==> src/rtl/mux4_scan_ctrl.sv <==
// Scan sequencer for a 4:1 bit mux. It steps the selects through channels 0..3 and holds each one
// for DWELL cycles, then delivers all four captured bits as one word with a valid pulse.
// Optional build macro: MUX4_SCAN_CONTINUOUS_EN (free-running scans after the first start).
module mux4_scan_ctrl #(
   parameter int DWELL = 4
) (
   input  logic       clk,
   input  logic       rst,
   input  logic       start,
   input  logic       q,
   output logic       s1,
   output logic       s0,
   output logic [3:0] sample,
   output logic       valid,
   output logic       busy,
   output logic       state_dbg
);

   localparam int CW = (DWELL > 1) ? $clog2(DWELL) : 1;
   localparam logic [CW-1:0] CNT_LAST = CW'(DWELL - 1);

   typedef enum logic {
      IDLE = 1'b0,
      SCAN = 1'b1
   } state_t;

   state_t          state;
   logic [CW-1:0]   cnt;
   logic [1:0]      ch;
   logic [2:0]      shadow;
   logic            dwell_done;

   // With DWELL==1 every SCAN cycle closes a dwell and cnt stays at zero.
   assign dwell_done = (DWELL == 1) ? 1'b1 : (cnt == CNT_LAST);

   assign s1        = ch[1];
   assign s0        = ch[0];
   assign state_dbg = (state == SCAN);

   always_ff @(posedge clk) begin
      if (rst) begin
         state  <= IDLE;
         cnt    <= '0;
         ch     <= 2'd0;
         shadow <= 3'b000;
         sample <= 4'b0000;
         valid  <= 1'b0;
         busy   <= 1'b0;
      end else begin
         valid <= 1'b0;
         case (state)
            IDLE: begin
               if (start) begin
                  state <= SCAN;
                  ch    <= 2'd0;
                  cnt   <= '0;
                  busy  <= 1'b1;
               end
            end
            SCAN: begin
               if (dwell_done) begin
                  cnt <= '0;
                  if (ch != 2'd3) begin
                     shadow[ch] <= q;
                     ch         <= ch + 2'd1;
                  end else begin
                     // Channel 3 goes straight into sample so the word updates in one edge.
                     sample <= {q, shadow};
                     valid  <= 1'b1;
                     ch     <= 2'd0;
`ifdef MUX4_SCAN_CONTINUOUS_EN
                     state  <= SCAN;
                     busy   <= 1'b1;
`else
                     state  <= IDLE;
                     busy   <= 1'b0;
`endif
                  end
               end else begin
                  cnt <= cnt + 1'b1;
               end
            end
            default: begin
               state <= IDLE;
               busy  <= 1'b0;
            end
         endcase
      end
   end

endmodule
==> config.mk <==
export PLATFORM = ihp-sg13g2
export DESIGN_NAME = mux4_scan_ctrl
export DESIGN_NICKNAME = d
export VERILOG_FILES = /design/src/rtl/mux4_scan_ctrl.sv
export SDC_FILE = /design/constraint.sdc
export NUM_CORES = 1
export LEC_CHECK = 0
export ABC_CLOCK_PERIOD_IN_PS = 1500
export BUFFER_PORTS_ARGS = -buffer_cell sg13g2_buf_4
export CORE_AREA = 24 24 87 90
export DETAILED_ROUTE_END_ITERATION = 12
export DIE_AREA = 0 0 111 114
export MAX_ROUTING_LAYER = Metal4
export PLACE_DENSITY = 0.54
export SLEW_MARGIN = 20
export SYNTH_ARGS = -nofsm -noshare
export SYNTH_HDL_FRONTEND = slang
export SYNTH_SLANG_ARGS = --single-unit
export TNS_END_PERCENT = 5
==> constraint.sdc <==
create_clock -name clk -period 1.5 [get_ports clk]
set_input_delay 0.3 -clock clk [delete_from_list [all_inputs] [get_ports clk]]
set_output_delay 0.3 -clock clk [all_outputs]
set_load 0.005 [all_outputs]
# After elaboration in Yosys (flattened, before gate mapping)
# Index checks and enable logic that the tools add are counted.
# W data, S select, Z words.
[classes]
n_addsub = 2
magnitude_cmp = 2
n_eq_ne = 5
muxes = 18
bitwise_logic = 3
reduce_logical = 6
[ops]
columns = ["operator", "n"]
rows = [
  ["$reduce_and A3 Y1", 3],
  ["$mux W1", 8],
  ["$mux W2", 4],
  ["$pmux W2 S2", 2],
  ["$ne A2 B2 Y1 const B", 3],
  ["$add A2 B1 Y2 const B", 2],
  ["$pmux W1 S2", 2],
  ["$bwmux W3", 1],
  ["$lt A2 B3 Y1 const B", 1],
  ["$not A1 Y1", 3],
  ["$reduce_or A3 Y1", 1],
  ["$demux W1 S2", 1],
  ["$eq A2 B2 Y1 const B", 1],
  ["$ge A2 B1 Y1 const B", 1],
  ["$ne A2 B1 Y1 const B", 1],
  ["$reduce_and A2 Y1", 1],
  ["$logic_and A1 B1 Y1", 1],
]
[totals]
ff_bits = 14
input_bits = 4
output_inout_bits = 9
wordCells = 43

# Logic depth before layout (Yosys ltp)
# Gate-level depths: netlist of run 1.
[logic_depth]
word_depth = 5
ltp_mapped = 3
ltp_nobuf = 3

# Worst setup path after synthesis of run 1
# Ideal clock, no wire load.
[synth_path]
path_type = "reg-to-reg"
startpoint = "reg state, in the netlist state_dbg"
endpoint = "reg sample[1]"
setup_ns = 0.118
t_arrival_ns = 0.692
setup_slack_ns = 0.690
path_stages_with_launch = 4
n_path_buf = 0
period_less_slack_ns = 0.810
cell_sequence = "dfrbpq_1 and4_1 nand2_2 mux2_1"
[synth_via]
elab_chain_len = 1
[synth_lines]
columns = ["element", "line_no", "text"]
rows = [
  ["start: declaration", "27", "state_t state;"],
  ["start signal: assignment", "42", "state <= IDLE;"],
  ["start signal: assignment", "54", "state <= SCAN;"],
  ["start signal: assignment", "75", "state <= IDLE;"],
  ["$reduce_and A3 Y1 (no source line)", "-", ""],
  ["end signal: assignment", "68", "sample <= {q, shadow};"],
  ["end: declaration", "13", "output logic [3:0] sample,"],
]
# Every way passes these cells.
# A chain may end at the register's enable or synchronous reset.

# Final worst setup path of run 1
[layout_path]
startpoint = "reg state, in the netlist state_dbg"
endpoint = "reg sample[2]"
# The elaborated chain is that of the path after synthesis.

==> reports/results.ini, run 1 <==
[outcome]
status=finished clean

[critical_path]
path_max_fanout=7
critical_path_cell_sequence=buf_1, and4_1, nand2_2, mux2_1
critPathTopFamily=simple AND/OR/NAND/NOR gates
worst-endpoint-required_ns=1.55
slowest_stage=sg13g2_dfrbpq_1
endpoint_kind=register
critPathBufInv=1
slowest_delay_ns=0.22
cp.arrival_ns=1.05
cp_launch_type=register
path_depth=4
timing.reg2reg.worst_path_depth=4
setup.worst_path.class=register to register

[sta]
timing.slew.headroom_pct=92.7
setup_viol=0
drv_fanout=0
number_of_hold_slack_violations_in_the_final_timing_report=0
final-max-slew-violation-count=0
final_period_minus_worst_setup_slack_ns=0.991
period_utilization_pct=66.1
worst_slew_pin_slew_ns=0.182
grt_setup_unrepaired=false
finClkSkew_ns=0.00920
fmax_mhz=1010
setup_tns_ns=0

[drt]
dr_total_vias=476
routed_via_density=5.29
first_pass_iters=4
detail_route.wl_per_cell_um=20.8
initialDrtViolationCount=44
route.final.wire_length_um=1870
antenna_left=0
post-route-drc-count=0

[clock_network]
post_cts_resized=0
clock_sinks=14
cts_max_path_buffers=2
clkLatencyLatePin_ns=0.17
clkSlewWorstSetupHoldPaths_ns=0.08
cts_htree_levels=1
clock_tree_from_tritoncts=done
cts_inserted_buffers=3
post-cts-setup-buffers=0
clock_tree.root_cell=sg13g2_buf_2
cts_hold_buf=0

[synthesis]
synth_largest_type_area_fraction_pct=59.0
synthDistinctLibCells=19
synth-seq-cells=14
seq_area_frac_synth_pct=59.0
synth_area_mm2=0.00116
post_synth_inst_count=60
synthesis.area_per_instance_um2=19.4
post_synth_main_area_contributors=sg13g2_dfrbpq_1 (59%), sg13g2_mux2_1 (11%), sg13g2_nor2b_1 (7.0%)
synth_largest_area_cell=sg13g2_dfrbpq_1
yosysWarnings=1

[power_and_ir_drop]
power.ir.vdd_worst_v=0.00118
power.density_mw_per_mm2=442
static-leakage-power_nw=151
fin_total_pwr_mw=0.651

[layout]
layout.nets=96
multiInputGateArea_um2=452
layout.cell_area.non_filler_mm2=0.00147
seq_area_um2=686
drive_gt1_share_pct=17.8
antenna_cells_inserted=0
area_delta_synth_final_pct=26.7
fillers=247

[worst_hold_path]
min_path_type=input port to register
holdPathStages=3

[grt]
grt_antenna_before_repair=0
vias_in_the_first_global_route=487
grt_max_degree=8
grt_pass1_wl_um=3090
grt-ovfl-total=0
grtUsageTotal_pct=3.15

[die]
row_count=16
die_w_um=111
floorplan.die.height_um=114
fp.coreArea_mm2=0.00380
io_pins=13
die-area_mm2=0.0127
tap_cells=0
initial_core_util_pct=30.6

[flow_run]
cap_viol_max_count=0

[placed_design]
port_buffers=12
gp_routability_congestion=0.616
hpwl_um=1530
place_area_mm2=0.00145

-- state kept, by name, summed over array words and instances, names as in the netlist --
register	cells
valid	1
shadow	3
ch	2
cnt	2
state_dbg	1
busy	1
sample	4
-- cell type report --
cell class	count	share of cell area (%)
multi-input cells	42	30.7
flip-flops and latches	14	46.6
inverters	2	0.739
clock buffers	3	1.85
tie cells	14	6.90
repair buffers	15	13.3
-- synthesized netlist by cell type --
| master | n |
|---|---|
| sg13g2_tiehi | 1 |
| sg13g2_nor2_1 | 6 |
| sg13g2_a21oi_1 | 3 |
| sg13g2_nand4_1 | 1 |
| sg13g2_buf_1 | 1 |
| sg13g2_dfrbpq_1 | 14 |
| sg13g2_nand2_1 | 3 |
| sg13g2_and4_1 | 1 |
| sg13g2_a221oi_1 | 2 |
| sg13g2_mux2_1 | 7 |
| sg13g2_nand2_2 | 1 |
| sg13g2_nand3b_1 | 1 |
| sg13g2_nor3_1 | 2 |
| sg13g2_o21ai_1 | 3 |
| sg13g2_nand3_1 | 1 |
| sg13g2_and2_1 | 1 |
| sg13g2_nor2b_1 | 9 |
| sg13g2_inv_1 | 2 |
| sg13g2_nand2b_1 | 1 |
-- per-layer routing --
layer / wire length [µm] / up-vias / track usage (%)
Metal1: - / 266 / -
Metal3: 920 / 6 / 3.69
Metal5: 0 / - / -
Metal4: 15 / 0 / 0
Metal2: 938 / 204 / 5.55
-- cells in the final DEF (no fill, tap or decap) --
cell type         n
sg13g2_a21oi_1    3
sg13g2_a221oi_1   2
sg13g2_and2_1     1
sg13g2_and4_1     1
sg13g2_buf_1      3
sg13g2_buf_2      3
sg13g2_buf_4     12
sg13g2_dfrbpq_1  14
sg13g2_inv_1      2
sg13g2_mux2_1     7
sg13g2_nand2_1    3
sg13g2_nand2_2    1
sg13g2_nand2b_1   1
sg13g2_nand3_1    1
sg13g2_nand3b_1   1
sg13g2_nand4_1    1
sg13g2_nor2_1     6
sg13g2_nor2b_1    9
sg13g2_nor3_1     2
sg13g2_o21ai_1    3
sg13g2_tiehi     14
-- worst min-delay path: cells and delay by family --
kind / cells / cell delay (ns)
buffers and inverters: 1 / 0.06
AOI/OAI and AO/OA: 1 / 0.05
and+or+nand+nor: 1 / 0.03
-- stage by stage --
step	instances	worst slack (ns)	util [%]	hold slack [ns]
2_1_floorplan	73	0.690	-	0.293
3_3_place_gp	87	0.536	38.0	0.307
3_5_place_dp	87	0.527	38.0	0.315
4_1_cts	90	0.502	38.7	0.291
5_1_grt	90	0.433	38.7	0.280
6_report	90	0.509	38.7	0.299
-- path summary, 6_finish.rpt --
| check | start | end | slack (ns) |
|---|---|---|---|
| max | state_dbg$_SDFF_PP0_ | sample[2]$_SDFFE_PP0P_ | 0.51 |
| min | start | busy$_SDFFE_PP0P_ | 0.30 |
| max reg2reg | state_dbg$_SDFF_PP0_ | sample[2]$_SDFFE_PP0P_ | 0.51 |
| min reg2reg | busy$_SDFFE_PP0P_ | busy$_SDFFE_PP0P_ | 0.34 |
-- cell families after synthesis --
group / synth area share [%]
AO/OA/AOI/OAI: 7.18
buffers and inverters: 1.56
flip-flops: 59.0
multiplexers: 10.9
other: 0.624
AND/OR/NAND/NOR: 20.7
-- report_power, final --
group	switching (mW)	total [mW]	internal, mW
Sequential	0.00434	0.510	0.506
Combinational	0.0165	0.0299	0.0134
Clock	0.0699	0.110	0.0403
Total	0.0907	0.651	0.560
Power figures use the tool's default switching activity.
==> run 2, diff against run 1 <==
--- a/config.mk
+++ b/config.mk
@@ -5,7 +5,7 @@
 export SDC_FILE = /design/constraint.sdc
 export NUM_CORES = 1
 export LEC_CHECK = 0
-export ABC_CLOCK_PERIOD_IN_PS = 1500
+export ABC_CLOCK_PERIOD_IN_PS = 960
 export BUFFER_PORTS_ARGS = -buffer_cell sg13g2_buf_4
 export CORE_AREA = 24 24 87 90
 export DETAILED_ROUTE_END_ITERATION = 12
==> constraint.sdc (replaced) <==
create_clock -name clk -period 0.96 [get_ports clk]
set_input_delay 0.192 -clock clk [delete_from_list [all_inputs] [get_ports clk]]
set_output_delay 0.192 -clock clk [all_outputs]
set_load 0.005 [all_outputs]
==> run 2 against run 1 <==
Net effect:
- combinational power is 69% higher
- clock power is 64% higher
- sequential share of layout area is 0.62 points lower
- count of clock-buffer cells in the layout stayed put
- critical path depth is 1 lower
- final cell count is 2.2% higher
- clock skew is 0.0015 ns lower
- sequential power is 56% higher
- die area stayed put
- worst hold slack worse by 0.13 ns
- core utilization is 0.52 points higher
==> reports/results.ini, run 2 (same netlist as run 1, synthesis figures left out) <==
[outcome]
status=finished clean

[critical_path]
endpoint_kind=register
cp_launch_type=register
cp.arrival_ns=0.90
worst-endpoint-required_ns=1.01
path_max_fanout=6
setup.worst_path.class=register to register

[sta]
final_period_minus_worst_setup_slack_ns=0.859
finClkSkew_ns=0.00767
worst_slew_pin_slew_ns=0.154
fmax_mhz=1160
drv_fanout=0
setup_viol=0
number_of_hold_slack_violations_in_the_final_timing_report=0
grt_setup_unrepaired=false
timing.slew.headroom_pct=93.8
setup_tns_ns=0
final-max-slew-violation-count=0
period_utilization_pct=89.5
timing.final.ws_setup_ns=0.101

[layout]
drive_gt1_share_pct=19.6
finalNonFillerCells=92
largest-register=sample
antenna_cells_inserted=0
layout.nets=98
number_of_flip_flops_under_the_largest_register_name=4
area_delta_synth_final_pct=28.4
top_regs=sample x4, shadow x3
most-common-layout-cells=sg13g2_dfrbpq_1 (14), sg13g2_tiehi (14), sg13g2_buf_4 (12)

[power_and_ir_drop]
power.density_mw_per_mm2=687
sequential_share_of_power_pct=77.6
share_clk_of_total_power_pct=17.5
combPwrFrac_pct=4.9
power.ir.vdd_worst_v=0.00202
p_int_mw=0.876
psw_mw=0.149
switching_share_pct=14.5
fin_total_pwr_mw=1.03
static-leakage-power_nw=151

[die]
die_w_um=111
initial_core_util_pct=30.6
row_count=16
tap_cells=0
fp.coreArea_mm2=0.00380
io_pins=13
die-area_mm2=0.0127
floorplan.die.height_um=114

[drt]
initialDrtViolationCount=25
wl_metal2_um=890
uppermost_metal_layer_occupied_by_signal_nets=Metal4
route.final.wire_length_um=1820
antenna_left=0
detailroute.wirelength.metal4_um=2
metal3RoutedLength_um=930
post-route-drc-count=0
routed_via_density=5.25
first_pass_iters=4
detail_route.wl_per_cell_um=19.8
dr_total_vias=483

[flow_run]
cap_viol_max_count=0

[placed_design]
hpwl_um=1460
post_place_setup_slack_ns=0.0813
placed_cells_incl_taps=89
port_buffers=12
gp_routability_congestion=0.614

[clock_network]
clkSlewWorstSetupHoldPaths_ns=0.08
clock_sinks=14
clock_tree_from_tritoncts=done
clock_tree.root_cell=sg13g2_buf_2
post-cts-setup-buffers=0
cts_max_path_buffers=2
clkLatencyLatePin_ns=0.18
cts_inserted_buffers=3
cts_htree_levels=1

[grt]
grt_max_degree=8
vias_in_the_first_global_route=479
grt-ovfl-total=0
grtUsageTotal_pct=3.16
grt_antenna_before_repair=0
grt_pass1_wl_um=2940

[worst_hold_path]
min_path_type=input port to register

[run 2: worst max-delay path: stages (launching register included)]
cell	delay, ns
sg13g2_dfrbpq_1	0.25
sg13g2_buf_2	0.13
sg13g2_nand4_1	0.16
sg13g2_a221oi_1	0.18
[run 2: power by group through the flow]
| stage | combinational (mW) | sequential [mW] | clock (mW) |
|---|---|---|---|
| 2_1_floorplan | 0.0220 | 0.814 | 0 |
| 3_3_place_gp | 0.0492 | 0.813 | 0 |
| 3_5_place_dp | 0.0488 | 0.813 | 0 |
| 4_1_cts | 0.0491 | 0.794 | 0.189 |
| 5_1_grt | 0.0573 | 0.793 | 0.210 |
| 6_report | 0.0504 | 0.795 | 0.180 |
[run 2: metal layers]
layer | global-route usage, % | vias up
Metal1 | - | 268
Metal2 | 5.32 | 213
Metal3 | 3.89 | 2
Metal4 | 0 | 0
Metal5 | - | -
[run 2: final timing paths]
kind | to | cells past startpoint | startpoint | slack (ns)
max | ch[1]$_SDFFE_PP0P_ | 3 | state_dbg$_SDFF_PP0_ | 0.10
min | valid$_SDFF_PP0_ | 2 | rst | 0.17
max reg2reg | ch[1]$_SDFFE_PP0P_ | 3 | state_dbg$_SDFF_PP0_ | 0.10
min reg2reg | busy$_SDFFE_PP0P_ | 2 | busy$_SDFFE_PP0P_ | 0.33
[run 2: layout make-up]
class                      count  area, µm²
timing repair buffer          17        212
fill                         245       2310
clock buffer                   3       27.2
sequential                    14        686
inverter                       2       10.9
tie                           14        102
multi-input combinational     42        455
[run 2: metrics by stage]
step                      utilization, %  cell area (µm²)  hold slack (ns)
after floorplan                        -             1260            0.293
after global placement              38.4             1460            0.312
after detailed placement            38.4             1460            0.308
after CTS                           39.1             1490            0.162
after global routing                39.3             1490            0.155
final                               39.3             1490            0.170
[run 2: repair_timing]
action / CTS / global route
endpoints found under the setup margin: 0 / 4
resized for setup: 0 / 2
hold buffers: 0 / 0
==> run 3, diff against run 2 <==
--- a/config.mk
+++ b/config.mk
@@ -5,6 +5,7 @@
 export SDC_FILE = /design/constraint.sdc
 export NUM_CORES = 1
 export LEC_CHECK = 0
+export ABC_AREA = 1
 export ABC_CLOCK_PERIOD_IN_PS = 960
 export BUFFER_PORTS_ARGS = -buffer_cell sg13g2_buf_4
 export CORE_AREA = 24 24 87 90
==> run 3 against run 2 <==
Net effect:
- setup slack gained 0.014 ns
- non-clock buffer count did not move
- count of clock-buffer cells in the layout unchanged
- die area unchanged
- wire length increased by 5.4%
- global-route usage is 0.18 points higher
- critical path depth rose by 3
- clock power hardly changed
- first-iteration DRC count decreased by 8.0%
- combinational power rose by 4%
==> reports/results.ini, run 3 <==
[sta]
timing.slew.headroom_pct=95.1
setup_tns_ns=0
hold_slack_ns=0.144
number_of_hold_slack_violations_in_the_final_timing_report=0
grt_setup_unrepaired=false
setup_viol=0
fmax_mhz=1180
drv_fanout=0
finClkSkew_ns=0.000667
final_period_minus_worst_setup_slack_ns=0.844
final-max-slew-violation-count=0
worst_slew_pin_slew_ns=0.124
period_utilization_pct=87.9

[layout]
layout.nets=108
top_regs=sample x4, shadow x3
seq_area_um2=686
largest-register=sample
drive_gt1_share_pct=18.6
final_core_utilization_pct=39.0
fillers=247
area_delta_synth_final_pct=25.5
most-common-layout-cells=sg13g2_dfrbpq_1 (14), sg13g2_tiehi (14), sg13g2_buf_4 (12)
antenna_cells_inserted=0
multiInputGateArea_um2=428
number_of_flip_flops_under_the_largest_register_name=4

[clock_network]
cts_htree_levels=1
cts_max_path_buffers=2
cts_inserted_buffers=3
cts_hold_buf=0
clock_tree_from_tritoncts=done
clock_tree.root_cell=sg13g2_buf_2
clkSlewWorstSetupHoldPaths_ns=0.08
clkLatencyLatePin_ns=0.18
clock_sinks=14
post_cts_resized=0
post-cts-setup-buffers=0

[synthesis]
synthesis.area_per_instance_um2=16.6
postSynth.topFlopCell=sg13g2_dfrbpq_1
synth_commonest_cells=sg13g2_dfrbpq_1 (14), sg13g2_nand2_1 (11), sg13g2_nand3_1 (9)
synth_most_common_cell=sg13g2_dfrbpq_1
synth_largest_type_area_fraction_pct=58.1
seq_area_frac_synth_pct=58.1
yosysWarnings=1
synthDistinctLibCells=16
post_synth_inst_count=71
synth_area_mm2=0.00118
post_synth_main_area_contributors=sg13g2_dfrbpq_1 (58%), sg13g2_nand3_1 (6.9%), sg13g2_nand2_1 (6.8%)
synth-seq-cells=14
synth_largest_area_cell=sg13g2_dfrbpq_1

[drt]
detail_route.wl_per_cell_um=18.8
routed_via_density=5.16
detailroute.wirelength.metal4_um=21
dr_total_vias=526
wl_metal2_um=1010
antenna_left=0
first_pass_iters=2
initialDrtViolationCount=23
post-route-drc-count=0
route.final.wire_length_um=1920
metal3RoutedLength_um=890

[grt]
vias_in_the_first_global_route=560
grt_max_degree=9
grt_pass1_wl_um=3180
grtUsageTotal_pct=3.34
grt-ovfl-total=0
grt_antenna_before_repair=0

[power_and_ir_drop]
static-leakage-power_nw=149
power.density_mw_per_mm2=693
fin_total_pwr_mw=1.03
power.ir.vdd_worst_v=0.00418

[die]
tap_cells=0
die-area_mm2=0.0127
io_pins=13
die_w_um=111
floorplan.die.height_um=114
row_count=16
initial_core_util_pct=31.1
fp.coreArea_mm2=0.00380

[critical_path]
regToRegEndpoint=shadow[1]$_SDFFE_PP0P_
r2r_slack_ns=0.12
regToRegStartpoint=cnt[0]$_SDFFE_PP0P_
timing.reg2reg.worst_path_depth=6
timing.critical_path.to=shadow[1]$_SDFFE_PP0P_
cp.arrival_ns=0.92
path_max_fanout=6
worst-endpoint-required_ns=1.03
endpoint_kind=register
cp_launch_type=register
setup.worst_path.class=register to register
critical_path.startpoint=cnt[0]$_SDFFE_PP0P_

[placed_design]
port_buffers=12
hpwl_um=1560
gp_routability_congestion=0.600

[worst_hold_path]
hold_start=rst
min_path_type=input port to register

[flow_run]
cap_viol_max_count=0

[outcome]
status=finished clean

==> run 3: cell count changes after synthesis, sizes merged, moves of 3 or more <==
cell	delta
inv	+3
nand3	+8
nor2b	-6
a21oi	+5
nand4	+3
nand2	+9
mux2	-7
==> run 3: area by class of cell <==
cell class | instances | share of cell area [%]
Sequential cell | 14 | 46.3
Inverter | 5 | 1.84
Clock buffer | 3 | 1.84
Tie cell | 14 | 6.85
Multi-Input combinational cell | 49 | 28.9
Timing Repair Buffer | 17 | 14.3
==> run 3: routing by layer <==
metal   global-route usage [%]  part of all wire (%)  up-vias
Metal3                    3.84                    46        4
Metal4                       0                   1.1        0
Metal5                       -                     0        -
Metal2                    6.02                    53      224
Metal1                       -                     -      298
==> run 3: metrics by stage <==
stage / instance area (µm²) / setup slack [ns] / instances
2_1_floorplan: 1280 / 0.221 / 84
3_3_place_gp: 1460 / 0.145 / 99
3_5_place_dp: 1460 / 0.139 / 99
4_1_cts: 1480 / 0.109 / 102
5_1_grt: 1480 / 0.00945 / 102
6_report: 1480 / 0.116 / 102
==> run 3: cell families after synthesis <==
kind of cell / after synthesis / share of synthesized area (%)
compound gates: 10 / 7.68
other cells: 1 / 0.614
simple gates: 39 / 28.6
buf+inv: 7 / 5.07
flops: 14 / 58.1
==> run 3: worst min path at each step <==
stage	cells past startpoint	slack [ns]	to
finish	2	0.14	busy$_SDFFE_PP0P_
global route	2	0.12	valid$_SDFF_PP0_
CTS	2	0.14	busy$_SDFFE_PP0P_
detailed placement	2	0.29	shadow[2]$_SDFFE_PP0P_
global placement	2	0.28	shadow[2]$_SDFFE_PP0P_
floorplan	1	0.24	busy$_SDFFE_PP0P_
==> run 3: worst max-delay path: stages, from the launching register on <==
cell,delay [ns]
sg13g2_dfrbpq_1,0.25
sg13g2_nand2_2,0.08
sg13g2_nor2b_2,0.12
sg13g2_buf_1,0.14
sg13g2_nand3_1,0.08
sg13g2_nand2_1,0.04
sg13g2_nor2_1,0.03
==> run 3: where the power goes <==
| group | switching, mW | internal (mW) |
|---|---|---|
| registers | 0.00545 | 0.791 |
| logic | 0.0291 | 0.0230 |
| clock network | 0.115 | 0.0631 |
